--- src/rtl/bkg_pkg.sv ---
// Shared definitions for the background fetch path: image geometry, fetch
// pipeline depth, scroll FSM states and a wrap-around row adder.
package bkg_pkg;

    localparam int IMG_W     = 160;
    localparam int IMG_H     = 160;
    localparam int BKG_DEPTH = IMG_W * IMG_H;
    localparam int ADDR_W    = 15;
    localparam int RGB_W     = 24;
    localparam int PIPE_LAT  = 3;

    typedef enum logic [1:0] {
        IDLE,
        PENDING,
        APPLY
    } scroll_state_t;

    // Operands are each below IMG_H, or at most 255 for a raw delta, so one
    // conditional subtract always lands back in 0..IMG_H-1.
    function automatic logic [7:0] mod_h_add(input logic [7:0] a, input logic [7:0] b);
        logic [8:0] sum;
        sum = {1'b0, a} + {1'b0, b};
        if (sum >= 9'(IMG_H)) begin
            sum = sum - 9'(IMG_H);
        end
        return sum[7:0];
    endfunction

endpackage

--- src/rtl/bkg_scroll_ctrl.sv ---
// Vertical scroll controller: queues scroll requests and commits them to the
// offset only at the start of vertical sync. Present only with BKG_SCROLL_EN.
`ifdef BKG_SCROLL_EN
module bkg_scroll_ctrl
    import bkg_pkg::*;
(
    input  logic       Clk,
    input  logic       Reset_n,
    input  logic       vs_in,
    input  logic       scroll_req,
    input  logic [7:0] scroll_delta,
    output logic [7:0] offset,
    output logic       scroll_ack,
    output logic       scroll_busy
);

    scroll_state_t state, state_next;
    logic [7:0]    pending, pending_next, offset_next;
    logic [7:0]    delta_mod;
    logic          vs_d, vs_fall;

    assign delta_mod = mod_h_add(scroll_delta, 8'd0);
    assign vs_fall   = vs_d & ~vs_in;

    always_ff @(posedge Clk or negedge Reset_n) begin
        if (!Reset_n) begin
            state   <= IDLE;
            pending <= '0;
            offset  <= '0;
            vs_d    <= 1'b1;
        end else begin
            state   <= state_next;
            pending <= pending_next;
            offset  <= offset_next;
            vs_d    <= vs_in;
        end
    end

    // A request in the same cycle as the vsync edge is folded into pending
    // before APPLY, and one arriving during APPLY opens a fresh pending.
    always_comb begin
        state_next   = state;
        pending_next = pending;
        offset_next  = offset;
        scroll_ack   = 1'b0;
        scroll_busy  = 1'b0;
        case (state)
            IDLE: begin
                if (scroll_req) begin
                    pending_next = delta_mod;
                    state_next   = PENDING;
                end
            end
            PENDING: begin
                scroll_busy = 1'b1;
                if (scroll_req) begin
                    pending_next = mod_h_add(pending, delta_mod);
                end
                if (vs_fall) begin
                    state_next = APPLY;
                end
            end
            APPLY: begin
                scroll_ack  = 1'b1;
                offset_next = mod_h_add(offset, pending);
                state_next  = IDLE;
                if (scroll_req) begin
                    pending_next = delta_mod;
                    state_next   = PENDING;
                end
            end
            default: state_next = IDLE;
        endcase
    end

endmodule
`endif

--- src/rtl/bkg_scroll_fetch.sv ---
// Background pixel fetch: DrawX/DrawY -> 4x upscaled RAM address with vertical
// scroll, registered RAM data -> RGB, syncs delayed to match. BKG_SCROLL_EN adds scrolling.
module bkg_scroll_fetch
    import bkg_pkg::*;
(
    input  logic              Clk,
    input  logic              Reset_n,
    input  logic [9:0]        DrawX,
    input  logic [9:0]        DrawY,
    input  logic              blank_n,
    input  logic              hs_in,
    input  logic              vs_in,
    input  logic              scroll_req,
    input  logic [7:0]        scroll_delta,
    output logic              scroll_ack,
    output logic              scroll_busy,
    output logic [ADDR_W-1:0] read_address,
    input  logic [RGB_W-1:0]  ram_data,
    output logic [7:0]        Red,
    output logic [7:0]        Green,
    output logic [7:0]        Blue,
    output logic              hs_out,
    output logic              vs_out
);

    logic [7:0]          col, vrow, row;
    logic [ADDR_W-1:0]   addr_next;
    logic [PIPE_LAT-1:0] hs_pipe, vs_pipe, blank_pipe;
    logic                unused_low_bits;

    assign col             = DrawX[9:2];
    assign vrow            = DrawY[9:2];
    assign unused_low_bits = ^{DrawX[1:0], DrawY[1:0]};

`ifdef BKG_SCROLL_EN
    logic [7:0] offset;

    bkg_scroll_ctrl u_scroll_ctrl (
        .Clk          (Clk),
        .Reset_n      (Reset_n),
        .vs_in        (vs_in),
        .scroll_req   (scroll_req),
        .scroll_delta (scroll_delta),
        .offset       (offset),
        .scroll_ack   (scroll_ack),
        .scroll_busy  (scroll_busy)
    );

    assign row = mod_h_add(vrow, offset);
`else
    logic unused_scroll;

    assign row           = vrow;
    assign scroll_ack    = 1'b0;
    assign scroll_busy   = 1'b0;
    assign unused_scroll = ^{scroll_req, scroll_delta};
`endif

    // row*160 as two shifts keeps the multiplier out of the pixel path.
    assign addr_next = (ADDR_W'(row) << 7) + (ADDR_W'(row) << 5) + ADDR_W'(col);

    // blank_n is taken one stage early because the RGB register itself is the last stage.
    always_ff @(posedge Clk or negedge Reset_n) begin
        if (!Reset_n) begin
            read_address <= '0;
            hs_pipe      <= '1;
            vs_pipe      <= '1;
            blank_pipe   <= '0;
            Red          <= '0;
            Green        <= '0;
            Blue         <= '0;
        end else begin
            read_address <= addr_next;
            hs_pipe      <= {hs_pipe[PIPE_LAT-2:0], hs_in};
            vs_pipe      <= {vs_pipe[PIPE_LAT-2:0], vs_in};
            blank_pipe   <= {blank_pipe[PIPE_LAT-2:0], blank_n};
            if (blank_pipe[PIPE_LAT-2]) begin
                Red   <= ram_data[23:16];
                Green <= ram_data[15:8];
                Blue  <= ram_data[7:0];
            end else begin
                Red   <= '0;
                Green <= '0;
                Blue  <= '0;
            end
        end
    end

    assign hs_out = hs_pipe[PIPE_LAT-1];
    assign vs_out = vs_pipe[PIPE_LAT-1];

endmodule

--- config.mk ---
export PLATFORM = ihp-sg13g2
export DESIGN_NAME = bkg_scroll_fetch
export DESIGN_NICKNAME = d
export VERILOG_FILES = /design/src/rtl/bkg_pkg.sv /design/src/rtl/bkg_scroll_ctrl.sv /design/src/rtl/bkg_scroll_fetch.sv
export SDC_FILE = /design/constraint.sdc
export NUM_CORES = 1
export LEC_CHECK = 0
export BUFFER_PORTS_ARGS = -buffer_cell sg13g2_buf_4
export CAP_MARGIN = 25
export CORE_UTILIZATION = 45
export CTS_BUF_LIST = sg13g2_buf_8
export DETAILED_ROUTE_END_ITERATION = 10
export GPL_TIMING_DRIVEN = 0
export PLACE_DENSITY = 0.8
export SYNTH_ARGS = -nofsm -noshare
export SYNTH_HDL_FRONTEND = slang
export SYNTH_SLANG_ARGS = --single-unit
--- constraint.sdc ---
create_clock -name Clk -period 1.2 [get_ports Clk]
set_input_delay 0 -clock Clk [delete_from_list [all_inputs] [get_ports Clk]]
set_output_delay 0 -clock Clk [all_outputs]
set_load 0.005 [all_outputs]
==> metrics.md, run 1 <==
| Metric | Value |
|---|---|
| Status | `finished, final reports clean` |
| Cell area after layout | `5940 um^2` |
| Nets | `404` |
| Final core occ | `74.92%` |
| Final Hold Viols | `0` |
| Diode count | `0` |
| Fin worst setup slack | `0.02641 ns` |
| Placed Instances | `292` |
| Bufs and invs on worst path | `4` |
| Worst slew pin tran | `0.2546 ns` |
| Seq/Total Area, Yosys | `60.89%` |
| Core Rows | `23` |
| Simple-Gate Fraction of Synth Area | `17.18%` |
| Worst-path clk slew | `0.03 ns` |
| CP max FO | `8` |
| Min Clock Period, post-route | `1.174 ns` |
| Synth Register Bits | `47` |
| Synth Instances | `195` |
| Die Y | `126.7 um` |
| Number of global-route vias before repair | `1,926` |
| Sw Share | `16.38%` |
| Synthesis-to-layout area growth | `57.10%` |
| Max clock buf depth | `2` |
| Starting density of the core | `47.69%` |
| Final cell count without fillers | `345` |
| # DRC | `0` |
| Post-synthesis compound-gate area fraction | `9.837%` |
| Syn. warnings | `1` |
| Clock tree sinks | `47` |
| Max incr delay on CP | `0.22 ns` |
| Hpwl dp | `6400 um` |
| Gp weighted congestion | `0.4923` |
| Routed wire length | `9528 um` |
| H-tree depth | `3` |
| First-iteration detailed-routing DRC count | `139` |
| Most common cell after layout, fill and taps aside | `buf_4` |
| Post-synthesis average cell area | `19.39 um^2` |
| CTS tree | `done` |
| Max-fanout violation count | `0` |
| Congestion Overflow GR | `0` |
| # fillers | `315` |
| Vias | `1,964` |
| Synthesized area | `3781 um^2` |
| CP Cell Sequence | `buf_4 > buf_4 > buf_2 > nand3_1 > or3_1 > nor4_2 > a221oi_1 > buf_2 > a21o_1 > a21o_1` |
| Most frequent cells in the layout | `buf_4, dfrbpq_1, dlygate4sd3_1` |
| Port Buf Inserts | `80` |
| CP endpoint kind | `flip-flop` |
| Max-cap violation count | `0` |
| Pins over their slew limit | `0` |
| Post-route ant nets | `0` |
| Clock root buffer | `buf_8` |
| Initial antenna violation count | `0` |
| Crit Path Category | `input port to flip-flop` |
| CP startpoint kind | `input port` |
| Clk Latency, worst-skew pair | `0.17 ns` |
| Xor/xnor cell area share of the yosys netlist | `5.374%` |
| Sequential share of power | `60.7%` |
| Num CTS Buffers | `9` |
| Area of the multi-input gates | `1274 um^2` |
| Pwr Total | `3711 uW` |
| Gate power share | `14.3%` |
| Pin count of the biggest net entering global routing | `9` |
| Clock power frac | `25.0%` |
| First-pass GRT wire length | `14,280 um` |
| Post-DP Area | `5066 um^2` |
| Total leakage power | `0.1887 uW` |
| Largest family of logic cells by synthesized area | `simple AND/OR/NAND/NOR gates` |
| Sw power | `607.6 uW` |
| Netlist cell types | `24` |
| Dpl ws | `-0.1994 ns` |
| Max Fclk | `0.8521 GHz` |
| Largest delay share family, worst path | `simple AND/OR/NAND/NOR gates` |
| Post-synthesis mux area share | `0.9597%` |
| Core area | `7929 um^2` |
| Final Setup Violations | `0` |
| Peak supply drop | `4.504 mV` |
| Share of layout cells above drive strength 1 | `30.43%` |
| Hold Crit Class | `input port to flip-flop` |
| Tap Count | `0` |
| Final Cycle Share | `97.80%` |
| DR WL/cell | `27.62 um` |
| Slowest-stage cell, CP | `or3_1` |
| Clk_skew | `0.002762 ns` |
| Via density | `5.693` |
| WP data arrival | `1.23 ns` |
| Pwr dens | `624.6 nW/um^2` |
| Die ar. | `16,040 um^2` |
| Chip Width | `126.7 um` |
| GRT Util Overall | `8.277%` |
| Internal power | `3103 uW` |
| Max_slew headroom | `89.85%` |
| Sequential cell area | `2302 um^2` |
| Pre-antenna DRT Iters | `4` |
| I/O Pins | `101` |
| CP required | `1.25 ns` |
area by class of cell:
| type | count | area share, % |
|---|---|---|
| Clock buffer | 9 | 3.574 |
| Timing Repair Buffer | 139 | 32.35 |
| Buffer | 13 | 2.627 |
| Sequential cell | 47 | 38.76 |
| Clock inverter | 1 | 0.09163 |
| Inverter | 10 | 0.9163 |
| Tie cell | 2 | 0.2443 |
| Multi-Input combinational cell | 124 | 21.44 |
final timing paths:
check | from | endpoint | slack (ns) | depth (start not counted)
max | DrawY[2] | read_address[14] | 0.03 | 10
min | DrawX[7] | read_address[6] | 0.02 | 3
max reg2reg | blank_pipe[1] | Blue[1] | 0.42 | 3
min reg2reg | vs_pipe[0] | vs_pipe[1] | 0.19 | 0
max in group asynchronous | Reset_n | hs_pipe[0] | 0.41 | 4
min in group asynchronous | Reset_n | read_address[9] | 0.15 | 2
registers in the layout, summed over array words and instances (netlist names):
signal and flops:
read_address 15, vs_pipe 3, Green 8, hs_pipe 3, blank_pipe 2, Blue 8
Red 8
power groups by stage:
| stage | clock (uW) | combinational, uW | sequential, uW |
|---|---|---|---|
| final | 929 | 530 | 2250 |
| after CTS | 932 | 511 | 2250 |
| after global routing | 1000 | 569 | 2260 |
| after detailed placement | 0 | 435 | 2270 |
| after global placement | 0 | 415 | 2260 |
| after floorplan | 0 | 160 | 2270 |
synth_stat cells:
cell,n,area (um^2)
xor2_1,7,101.6
buf_4,4,58.06
a221oi_1,5,72.58
nor2_1,12,87.09
a21o_1,5,63.50
a21oi_1,12,108.9
tielo,1,7.258
inv_1,10,54.43
nand2b_1,4,36.29
nor3_1,6,54.43
or3_1,2,25.40
nor4_2,1,21.77
o21ai_1,14,127.0
buf_1,7,50.80
and2_1,26,235.9
nand3b_1,2,25.40
xnor2_1,7,101.6
buf_8,2,47.17
nor4_1,1,10.89
mux2_1,2,36.29
nand2_1,9,65.32
nand3_1,6,54.43
nand4_1,3,32.66
dfrbpq_1,47,2302
stage by stage:
| step | hold slack [ns] | setup TNS [ns] |
|---|---|---|
| 6_report | 0.02391 | 0 |
| 2_1_floorplan | 0.03223 | 0 |
| 3_5_place_dp | 0.09215 | -0.5955 |
| 5_1_grt | 0.02969 | -0.003831 |
| 4_1_cts | 0.01958 | 0 |
| 3_3_place_gp | 0.09194 | -0.3803 |
worst reg2reg max path, stage by stage, from the launching register on:
cell and delay (ns):
dfrbpq_1 0.22, buf_1 0.13, buf_1 0.17, and2_1 0.14
kinds of logic (layout without fill, tap and decap cells):
group / count (synthesis) / after routing
buf+inv: 23 / 172
xor+xnor: 14 / 14
simple gates: 72 / 72
compound gates: 36 / 36
mux: 2 / 2
flops: 47 / 47
other cells: 1 / 2
repair_timing:
item                       in CTS  in global routing
hold buffers                   34                  0
setup endpoints to repair       1                  4
setup buffers                   1                  8
pin swaps                       1                  7
hold endpoints to repair       34                  0
gates resized for setup         0                  8
metal layers:
layer / GRT usage, % / wire [um] / vias to the layer above
Metal5: 0 / 10 / -
Metal2: 23.09 / 5309 / 898
Metal3: 11.47 / 3945 / 74
Metal4: 0 / 263 / 6
Metal1: - / - / 986
Power figures use the tool's default switching activity.
==> run 2: changes to the inputs <==
--- a/config.mk
+++ b/config.mk
@@ -7,11 +7,12 @@
 export LEC_CHECK = 0
 export BUFFER_PORTS_ARGS = -buffer_cell sg13g2_buf_4
 export CAP_MARGIN = 25
-export CORE_UTILIZATION = 45
+export CORE_UTILIZATION = 50
 export CTS_BUF_LIST = sg13g2_buf_8
 export DETAILED_ROUTE_END_ITERATION = 10
 export GPL_TIMING_DRIVEN = 0
-export PLACE_DENSITY = 0.8
+export PLACE_DENSITY = 0.84
+export RECOVER_POWER = 25
 export SYNTH_ARGS = -nofsm -noshare
 export SYNTH_HDL_FRONTEND = slang
 export SYNTH_SLANG_ARGS = --single-unit
==> constraint.sdc (replaced) <==
create_clock -name Clk -period 1.5 [get_ports Clk]
set_input_delay 0 -clock Clk [delete_from_list [all_inputs] [get_ports Clk]]
set_output_delay 0 -clock Clk [all_outputs]
set_load 0.005 [all_outputs]
==> run 2 against run 1 <==
Net effect: die area fell by 7.3%; final cell count down 2.3%; hold slack improved by 0.0065 ns; sequential power decreased by 20%; critical path type unchanged; largest power group unchanged.
==> metrics.md, run 2 (synthesized netlist as in run 1, its figures left out) <==
| Metric | Value |
|---|---|
| Chip Width | `122.0 um (was 126.7 um)` |
| Final cell count without fillers | `337 (was 345)` |
| Final Hold Viols | `0 (unchanged)` |
| DR WL/cell | `29.14 um (was 27.62 um)` |
| Routed wire length | `9821 um (was 9528 um)` |
| Most common cell after layout, fill and taps aside | `buf_4 (unchanged)` |
| Area of the multi-input gates | `1261 um^2 (was 1274 um^2)` |
| Dpl ws | `0.1075 ns (was -0.1994 ns)` |
| Diode count | `0 (unchanged)` |
| Grt Metal2 use | `25.53% (was 23.09%)` |
| RSZ-0062 raised after global routing | `no` |
| I/O Pins | `101 (unchanged)` |
| Post-CTS Setup Bufs | `0 (was 1)` |
| Sequential share of power | `60.8% (was 60.7%)` |
| Hold endpoint | `read_address[6] (unchanged)` |
| Metal4 Usage GRT | `0.9325% (was 0%)` |
| Min Clock Period, post-route | `1.261 ns` |
| Fin worst setup slack | `0.2389 ns (was 0.02641 ns)` |
| Metal3 Use GR | `13.09% (was 11.47%)` |
| Pwr dens | `507.5 nW/um^2 (was 624.6 nW/um^2)` |
| Setup TNS | `0 ns (unchanged)` |
| First-iteration detailed-routing DRC count | `149 (was 139)` |
| # fillers | `242 (was 315)` |
| Reg2Reg Depth | `3 (unchanged)` |
| Peak supply drop | `6.617 mV (was 4.504 mV)` |
| Most flops, register | `read_address (unchanged)` |
| Metal4 routed WL | `401 um (was 263 um)` |
| Die ar. | `14,870 um^2 (was 16,040 um^2)` |
| Sequential cell area | `2302 um^2 (unchanged)` |
| First-pass GRT wire length | `15,110 um (was 14,280 um)` |
| CP max FO | `8 (unchanged)` |
| Number of global-route vias before repair | `2,032 (was 1,926)` |
| Pre-antenna DRT Iters | `4 (unchanged)` |
| # DRC | `0 (unchanged)` |
| Synthesis-to-layout area growth | `54.22% (was 57.10%)` |
| Max clock buf depth | `2 (unchanged)` |
| Die Y | `122.0 um (was 126.7 um)` |
| Reg2Reg Launch Point | `blank_pipe[1] (unchanged)` |
| Total leakage power | `0.1466 uW (was 0.1887 uW)` |
| Vias | `1,892 (was 1,964)` |
| WP data arrival | `1.31 ns (was 1.23 ns)` |
| Most frequent cells in the layout | `buf_4, dfrbpq_1, dlygate4sd3_1 (unchanged)` |
| Number of flip-flops in the largest register | `15 (unchanged)` |
| GRT busiest layer | `Metal2 (unchanged)` |
| FF-to-FF End | `Green[4] (was Blue[1])` |
| Gp weighted congestion | `0.4932 (was 0.4923)` |
| Worst slew pin tran | `0.2809 ns (was 0.2546 ns)` |
| Worst hold stages | `3 (unchanged)` |
| R2R setup slack | `0.71 ns (was 0.42 ns)` |
| Tap Count | `0 (unchanged)` |
| Clock root buffer | `buf_8 (unchanged)` |
| Fin Hold WS | `0.03037 ns (was 0.02391 ns)` |
| CP required | `1.55 ns (was 1.25 ns)` |
| Gate power share | `13.7% (was 14.3%)` |
| Core Rows | `22 (was 23)` |
| Clk Latency, worst-skew pair | `0.17 ns (about the same)` |
| Num CTS Buffers | `9 (unchanged)` |
| Sw Share | `16.71% (was 16.38%)` |
| Port Buf Inserts | `80 (unchanged)` |
| CP startpoint kind | `input port (unchanged)` |
| Hpwl dp | `6567 um (was 6400 um)` |
| Post-route ant nets | `0 (unchanged)` |
| Max Fclk | `0.7930 GHz` |
| Max-cap violation count | `0 (unchanged)` |
| CTS tree | `done (unchanged)` |
| Pin count of the biggest net entering global routing | `9 (unchanged)` |
| Pins over their slew limit | `0 (unchanged)` |
| Nets | `396 (was 404)` |
| Sw power | `494.6 uW (was 607.6 uW)` |
| CP endpoint kind | `flip-flop (unchanged)` |
| Crit Path Category | `input port to flip-flop (unchanged)` |
| Internal power | `2465 uW (was 3103 uW)` |
| Initial antenna violation count | `0 (unchanged)` |
| Clock power frac | `25.5% (was 25.0%)` |
| Clock tree sinks | `47 (unchanged)` |
| Status | `finished, final reports clean (unchanged)` |
| Max-fanout violation count | `0 (unchanged)` |
| Final Cycle Share | `84.07%` |
| WL Metal2 | `5310 um (was 5309 um)` |
| Core area | `7185 um^2 (was 7929 um^2)` |
| Hold path start | `DrawX[7] (unchanged)` |
| GRT Util Overall | `9.481% (was 8.277%)` |
| Via density | `5.614 (was 5.693)` |
| Clk_skew | `0.004839 ns (was 0.002762 ns)` |
| Max_slew headroom | `88.80% (was 89.85%)` |
| H-tree depth | `3 (unchanged)` |
| Hold Crit Class | `input port to flip-flop (unchanged)` |
| Worst-path clk slew | `0.03 ns (about the same)` |
| Post-CTS Resized | `0 (unchanged)` |
| Metal3 WL | `4109 um (was 3945 um)` |
| Starting density of the core | `52.63% (was 47.69%)` |
| Placed Instances | `293 (was 292)` |
| Congestion Overflow GR | `0 (unchanged)` |
| Share of layout cells above drive strength 1 | `22.26% (was 30.43%)` |
| Final Setup Violations | `0 (unchanged)` |
run 2: how the worst max path moves through the flow:
stage	startpoint	endpoint	slack [ns]
after global placement	DrawX[8]	read_address[14]	0.17
final	DrawY[4]	read_address[14]	0.24
after CTS	DrawY[4]	read_address[14]	0.28
after floorplan	DrawX[8]	read_address[14]	0.33
after detailed placement	DrawY[4]	read_address[14]	0.11
after global routing	DrawY[4]	read_address[14]	0.15
run 2: metrics by stage:
stage	utilization, %	area, um^2	total power [uW]
floorplan	-	3788	1940
finish	81.16	5831	2960
CTS	81.36	5846	2963
global placement	68.89	4950	2141
detailed placement	70.61	5073	2164
global route	81.16	5831	3055
run 2: layer usage:
| metal | share of wire [%] | vias to the layer above |
|---|---|---|
| Metal5 | 0 | - |
| Metal4 | 4.1 | 0 |
| Metal3 | 42 | 49 |
| Metal2 | 54 | 869 |
| Metal1 | - | 974 |
run 2: critical path, stage by stage:
cell and delay [ns]:
buf_1 0.08, buf_1 0.14, nor3_1 0.17, a221oi_1 0.11
or3_1 0.25, a221oi_1 0.29, a21o_1 0.18, a21o_1 0.10
run 2: cell type report:
type	instances	area share, %
flip-flops and latches	47	39.48
repair buffers	131	31.30
multi-input cells	124	21.62
clock buffers	9	3.640
plain buffers	13	2.676
inverters	10	0.9334
tie cells	2	0.2489
clock inverters	1	0.09334
run 2: power groups by stage:
stage          Combinational, uW  Sequential [uW]  Clock, uW
6_report                     405             1800        755
2_1_floorplan                128             1810          0
3_3_place_gp                 332             1810          0
4_1_cts                      412             1800        750
3_5_place_dp                 351             1810          0
5_1_grt                      441             1800        810
run 2: repair_timing:
item | 4_1_cts | 5_1_grt
hold buffers | 34 | 0
hold endpoints to repair | 34 | 0
setup endpoints to repair | 0 | 0
==> run 3: changes to the inputs <==
--- a/config.mk
+++ b/config.mk
@@ -7,11 +7,11 @@
 export LEC_CHECK = 0
 export BUFFER_PORTS_ARGS = -buffer_cell sg13g2_buf_4
 export CAP_MARGIN = 25
-export CORE_UTILIZATION = 50
+export CORE_UTILIZATION = 45
 export CTS_BUF_LIST = sg13g2_buf_8
 export DETAILED_ROUTE_END_ITERATION = 10
 export GPL_TIMING_DRIVEN = 0
-export PLACE_DENSITY = 0.84
+export PLACE_DENSITY = 0.8
 export RECOVER_POWER = 25
 export SYNTH_ARGS = -nofsm -noshare
 export SYNTH_HDL_FRONTEND = slang
==> constraint.sdc (replaced) <==
create_clock -name Clk -period 1 [get_ports Clk]
set_input_delay 0 -clock Clk [delete_from_list [all_inputs] [get_ports Clk]]
set_output_delay 0 -clock Clk [all_outputs]
set_load 0.005 [all_outputs]
==> run 3 against run 2 <==
Net effect: critical path depth is 1 higher; clock power rose by 47%; global-route usage decreased by 0.92 points; critical endpoint is now read_address[11]; sequential share of layout area shrank 2.6 points; final cell count rose by 8.0%; core utilization shrank 2.4 points; clock skew is 0.0034 ns lower; the flow now finishes with violations (negative setup slack); hold slack lost 0.0046 ns; first-iteration DRC count rose by 5.4%; cell area grew 7.1%; wire length up 1.2%; largest cell class is now buffers; sequential cell count did not move.
==> metrics.md, run 3 (synthesized netlist as in run 1, its figures left out) <==
| Metric | Value |
|---|---|
| Failing checks | `negative setup slack` |
| I/O Pins | `101 (unchanged)` |
| Reg2Reg Launch Point | `blank_pipe[1] (unchanged)` |
| Worst-path clk slew | `0.03 ns (about the same)` |
| CP Cell Sequence | `buf_16 > buf_16 > o21ai_1 > a221oi_1 > buf_1 > nor3_2 > o21ai_1 > a221oi_1 > xnor2_1 (was buf_1 > buf_1 > nor3_1 > a221oi_1 > or3_1 > a221oi_1 > a21o_1 > a21o_1)` |
| Clock root buffer | `buf_8 (unchanged)` |
| Pin count of the biggest net entering global routing | `9 (unchanged)` |
| Share of layout cells above drive strength 1 | `25.55% (was 22.26%)` |
| Diode count | `0 (unchanged)` |
| Sw Share | `16.46% (was 16.71%)` |
| Die ar. | `16,040 um^2 (was 14,870 um^2)` |
| Vias | `2,043 (was 1,892)` |
| Bufs and invs on worst path | `3 (was 2)` |
| Most frequent cells in the layout | `buf_4, dfrbpq_1, buf_1 (was buf_4, dfrbpq_1, dlygate4sd3_1)` |
| Metal4 routed WL | `503 um (was 401 um)` |
| CTS tree | `done (unchanged)` |
| GRT Util Overall | `8.559% (was 9.481%)` |
| CP startpoint kind | `input port (unchanged)` |
| Clk Latency, worst-skew pair | `0.17 ns (about the same)` |
| Clock power frac | `24.8% (was 25.5%)` |
| WP data arrival | `1.08 ns (was 1.31 ns)` |
| First-iteration detailed-routing DRC count | `157 (was 149)` |
| Starting density of the core | `47.69% (was 52.63%)` |
| CP required | `1.04 ns (was 1.55 ns)` |
| Hold endpoint | `read_address[6] (unchanged)` |
| Core Rows | `23 (was 22)` |
| Clock tree sinks | `47 (unchanged)` |
| CP max FO | `7 (was 8)` |
| FF-to-FF End | `Green[0] (was Green[4])` |
| Hold Crit Class | `input port to flip-flop (unchanged)` |
| R2R setup slack | `0.26 ns (was 0.71 ns)` |
| Cell area after layout | `6245 um^2 (was 5831 um^2)` |
| Max-cap violation count | `0 (unchanged)` |
| Final cell count without fillers | `364 (was 337)` |
| RSZ-0062 raised after global routing | `yes (was no)` |
| Min Clock Period, post-route | `1.038 ns` |
| Total leakage power | `0.1743 uW (was 0.1466 uW)` |
| Status | `finished, violations left (was finished, final reports clean)` |
| Final Cycle Share | `103.8%` |
| Slowest-stage cell, CP | `a221oi_1 (unchanged)` |
| Max incr delay on CP | `0.22 ns (was 0.29 ns)` |
| Max Fclk | `0.9630 GHz` |
| Routed wire length | `9936 um (was 9821 um)` |
| Sw power | `740.0 uW (was 494.6 uW)` |
| Max-fanout violation count | `0 (unchanged)` |
| DR WL/cell | `27.30 um (was 29.14 um)` |
| Peak supply drop | `11.47 mV (was 6.617 mV)` |
| First-pass GRT wire length | `14,750 um (was 15,110 um)` |
| Max clock buf depth | `2 (unchanged)` |
| Port Buf Inserts | `80 (unchanged)` |
| Pins over their slew limit | `0 (unchanged)` |
| Post-DP Area | `5098 um^2 (was 5073 um^2)` |
| Gp weighted congestion | `0.4891 (was 0.4932)` |
| Clk_skew | `0.001447 ns (was 0.004839 ns)` |
| Die Y | `126.7 um (was 122.0 um)` |
| Via density | `5.613 (was 5.614)` |
| Synthesis-to-layout area growth | `65.16% (was 54.22%)` |
| Pwr dens | `720.0 nW/um^2 (was 507.5 nW/um^2)` |
| Setup TNS | `-0.1061 ns (was 0 ns)` |
| Hold path start | `DrawX[7] (unchanged)` |
| Internal power | `3756 uW (was 2465 uW)` |
| Largest delay share family, worst path | `compound AO/OA/AOI/OAI gates (unchanged)` |
| Reg2Reg Depth | `3 (unchanged)` |
| Max_slew headroom | `90.35% (was 88.80%)` |
| Number of global-route vias before repair | `2,026 (was 2,032)` |
| Chip Width | `126.7 um (was 122.0 um)` |
| Metal3 WL | `4117 um (was 4109 um)` |
| Nets | `423 (was 396)` |
| Pwr Total | `4496 uW (was 2960 uW)` |
| Tap Count | `0 (unchanged)` |
| Core area | `7929 um^2 (was 7185 um^2)` |
| Worst slew pin tran | `0.2420 ns (was 0.2809 ns)` |
| Hpwl dp | `6352 um (was 6567 um)` |
| Post-route ant nets | `0 (unchanged)` |
| Number of flip-flops in the largest register | `15 (unchanged)` |
| Sequential share of power | `60.0% (was 60.8%)` |
| Fin worst setup slack | `-0.03844 ns (was 0.2389 ns)` |
| Congestion Overflow GR | `0 (unchanged)` |
| WL Metal2 | `5296 um (was 5310 um)` |
| Initial antenna violation count | `0 (unchanged)` |
| Gate power share | `15.2% (was 13.7%)` |
| Final Hold Viols | `0 (unchanged)` |
| # DRC | `0 (unchanged)` |
| Num CTS Buffers | `9 (unchanged)` |
| Most common cell after layout, fill and taps aside | `buf_4 (unchanged)` |
| CP endpoint kind | `flip-flop (unchanged)` |
| Final Setup Violations | `4 (was 0)` |
| Most flops, register | `read_address (unchanged)` |
| Worst hold stages | `3 (unchanged)` |
| Crit Path Category | `input port to flip-flop (unchanged)` |
| H-tree depth | `3 (unchanged)` |
| Pre-antenna DRT Iters | `4 (unchanged)` |
| Placed Instances | `293 (unchanged)` |
run 3: changes by cell type in the layout (fill, tap and decap cells not counted), sizes merged:
| cell | change |
|---|---|
| dlygate4sd2 | -2 |
| buf | +28 |
| dlygate4sd3 | +1 |
run 3: what timing repair did:
action / in CTS / in global routing
setup buffers: 21 / 9
setup endpoints to repair: 5 / 5
endpoints found under the hold margin: 35 / 0
pin swaps: 13 / 13
resized for setup: 19 / 7
hold buffers: 35 / 0
run 3: tightest hold or removal path, delay by kind of cell:
| family | cells | cell delay, ns |
|---|---|---|
| buf+inv | 1 | 0.07 |
| xor+xnor | 1 | 0.05 |
| simple gates | 1 | 0.04 |
run 3: layout make-up:
type / count / area [um^2]
repair buffers: 158 / 2108
tie cells: 2 / 14.52
inverters: 10 / 54.43
plain buffers: 13 / 241.3
multi-input cells: 124 / 1306
clock buffers: 9 / 212.3
clock inverters: 1 / 5.443
fillers: 288 / 1684
flip-flops and latches: 47 / 2302
run 3: worst max-delay path by stage:
stage          startpoint  slack (ns)  depth (start not counted)               end
4_1_cts          DrawY[2]       0.002                         11  read_address[14]
2_1_floorplan    DrawX[8]       -0.15                          7  read_address[14]
6_report         DrawY[4]       -0.04                          9  read_address[11]
5_1_grt          DrawY[4]       -0.11                          9  read_address[14]
3_5_place_dp     DrawX[7]       -0.40                          7  read_address[14]
3_3_place_gp     DrawX[7]       -0.38                          7  read_address[14]
run 3: metal layers:
| metal | share of wire, % | global-route usage, % |
|---|---|---|
| Metal5 | 0.18 | 0 |
| Metal4 | 5.1 | 0 |
| Metal2 | 53 | 23.86 |
| Metal3 | 41 | 11.87 |
run 3: power groups by stage:
stage,Combinational (uW),Sequential [uW],Clock [uW]
3_5_place_dp,527,2720,0
5_1_grt,735,2700,1190
4_1_cts,662,2700,1110
3_3_place_gp,501,2720,0
6_report,684,2700,1110
2_1_floorplan,196,2720,0
run 3: stage by stage:
step           hold WS [ns]  utilization [%]  setup WS, ns
2_1_floorplan       0.03223                -       -0.1521
3_3_place_gp        0.09179            62.75       -0.3766
3_5_place_dp        0.09209            64.30       -0.4048
4_1_cts             0.02289            77.69      0.001637
5_1_grt             0.02633            78.76       -0.1108
6_report            0.02576            78.76      -0.03844
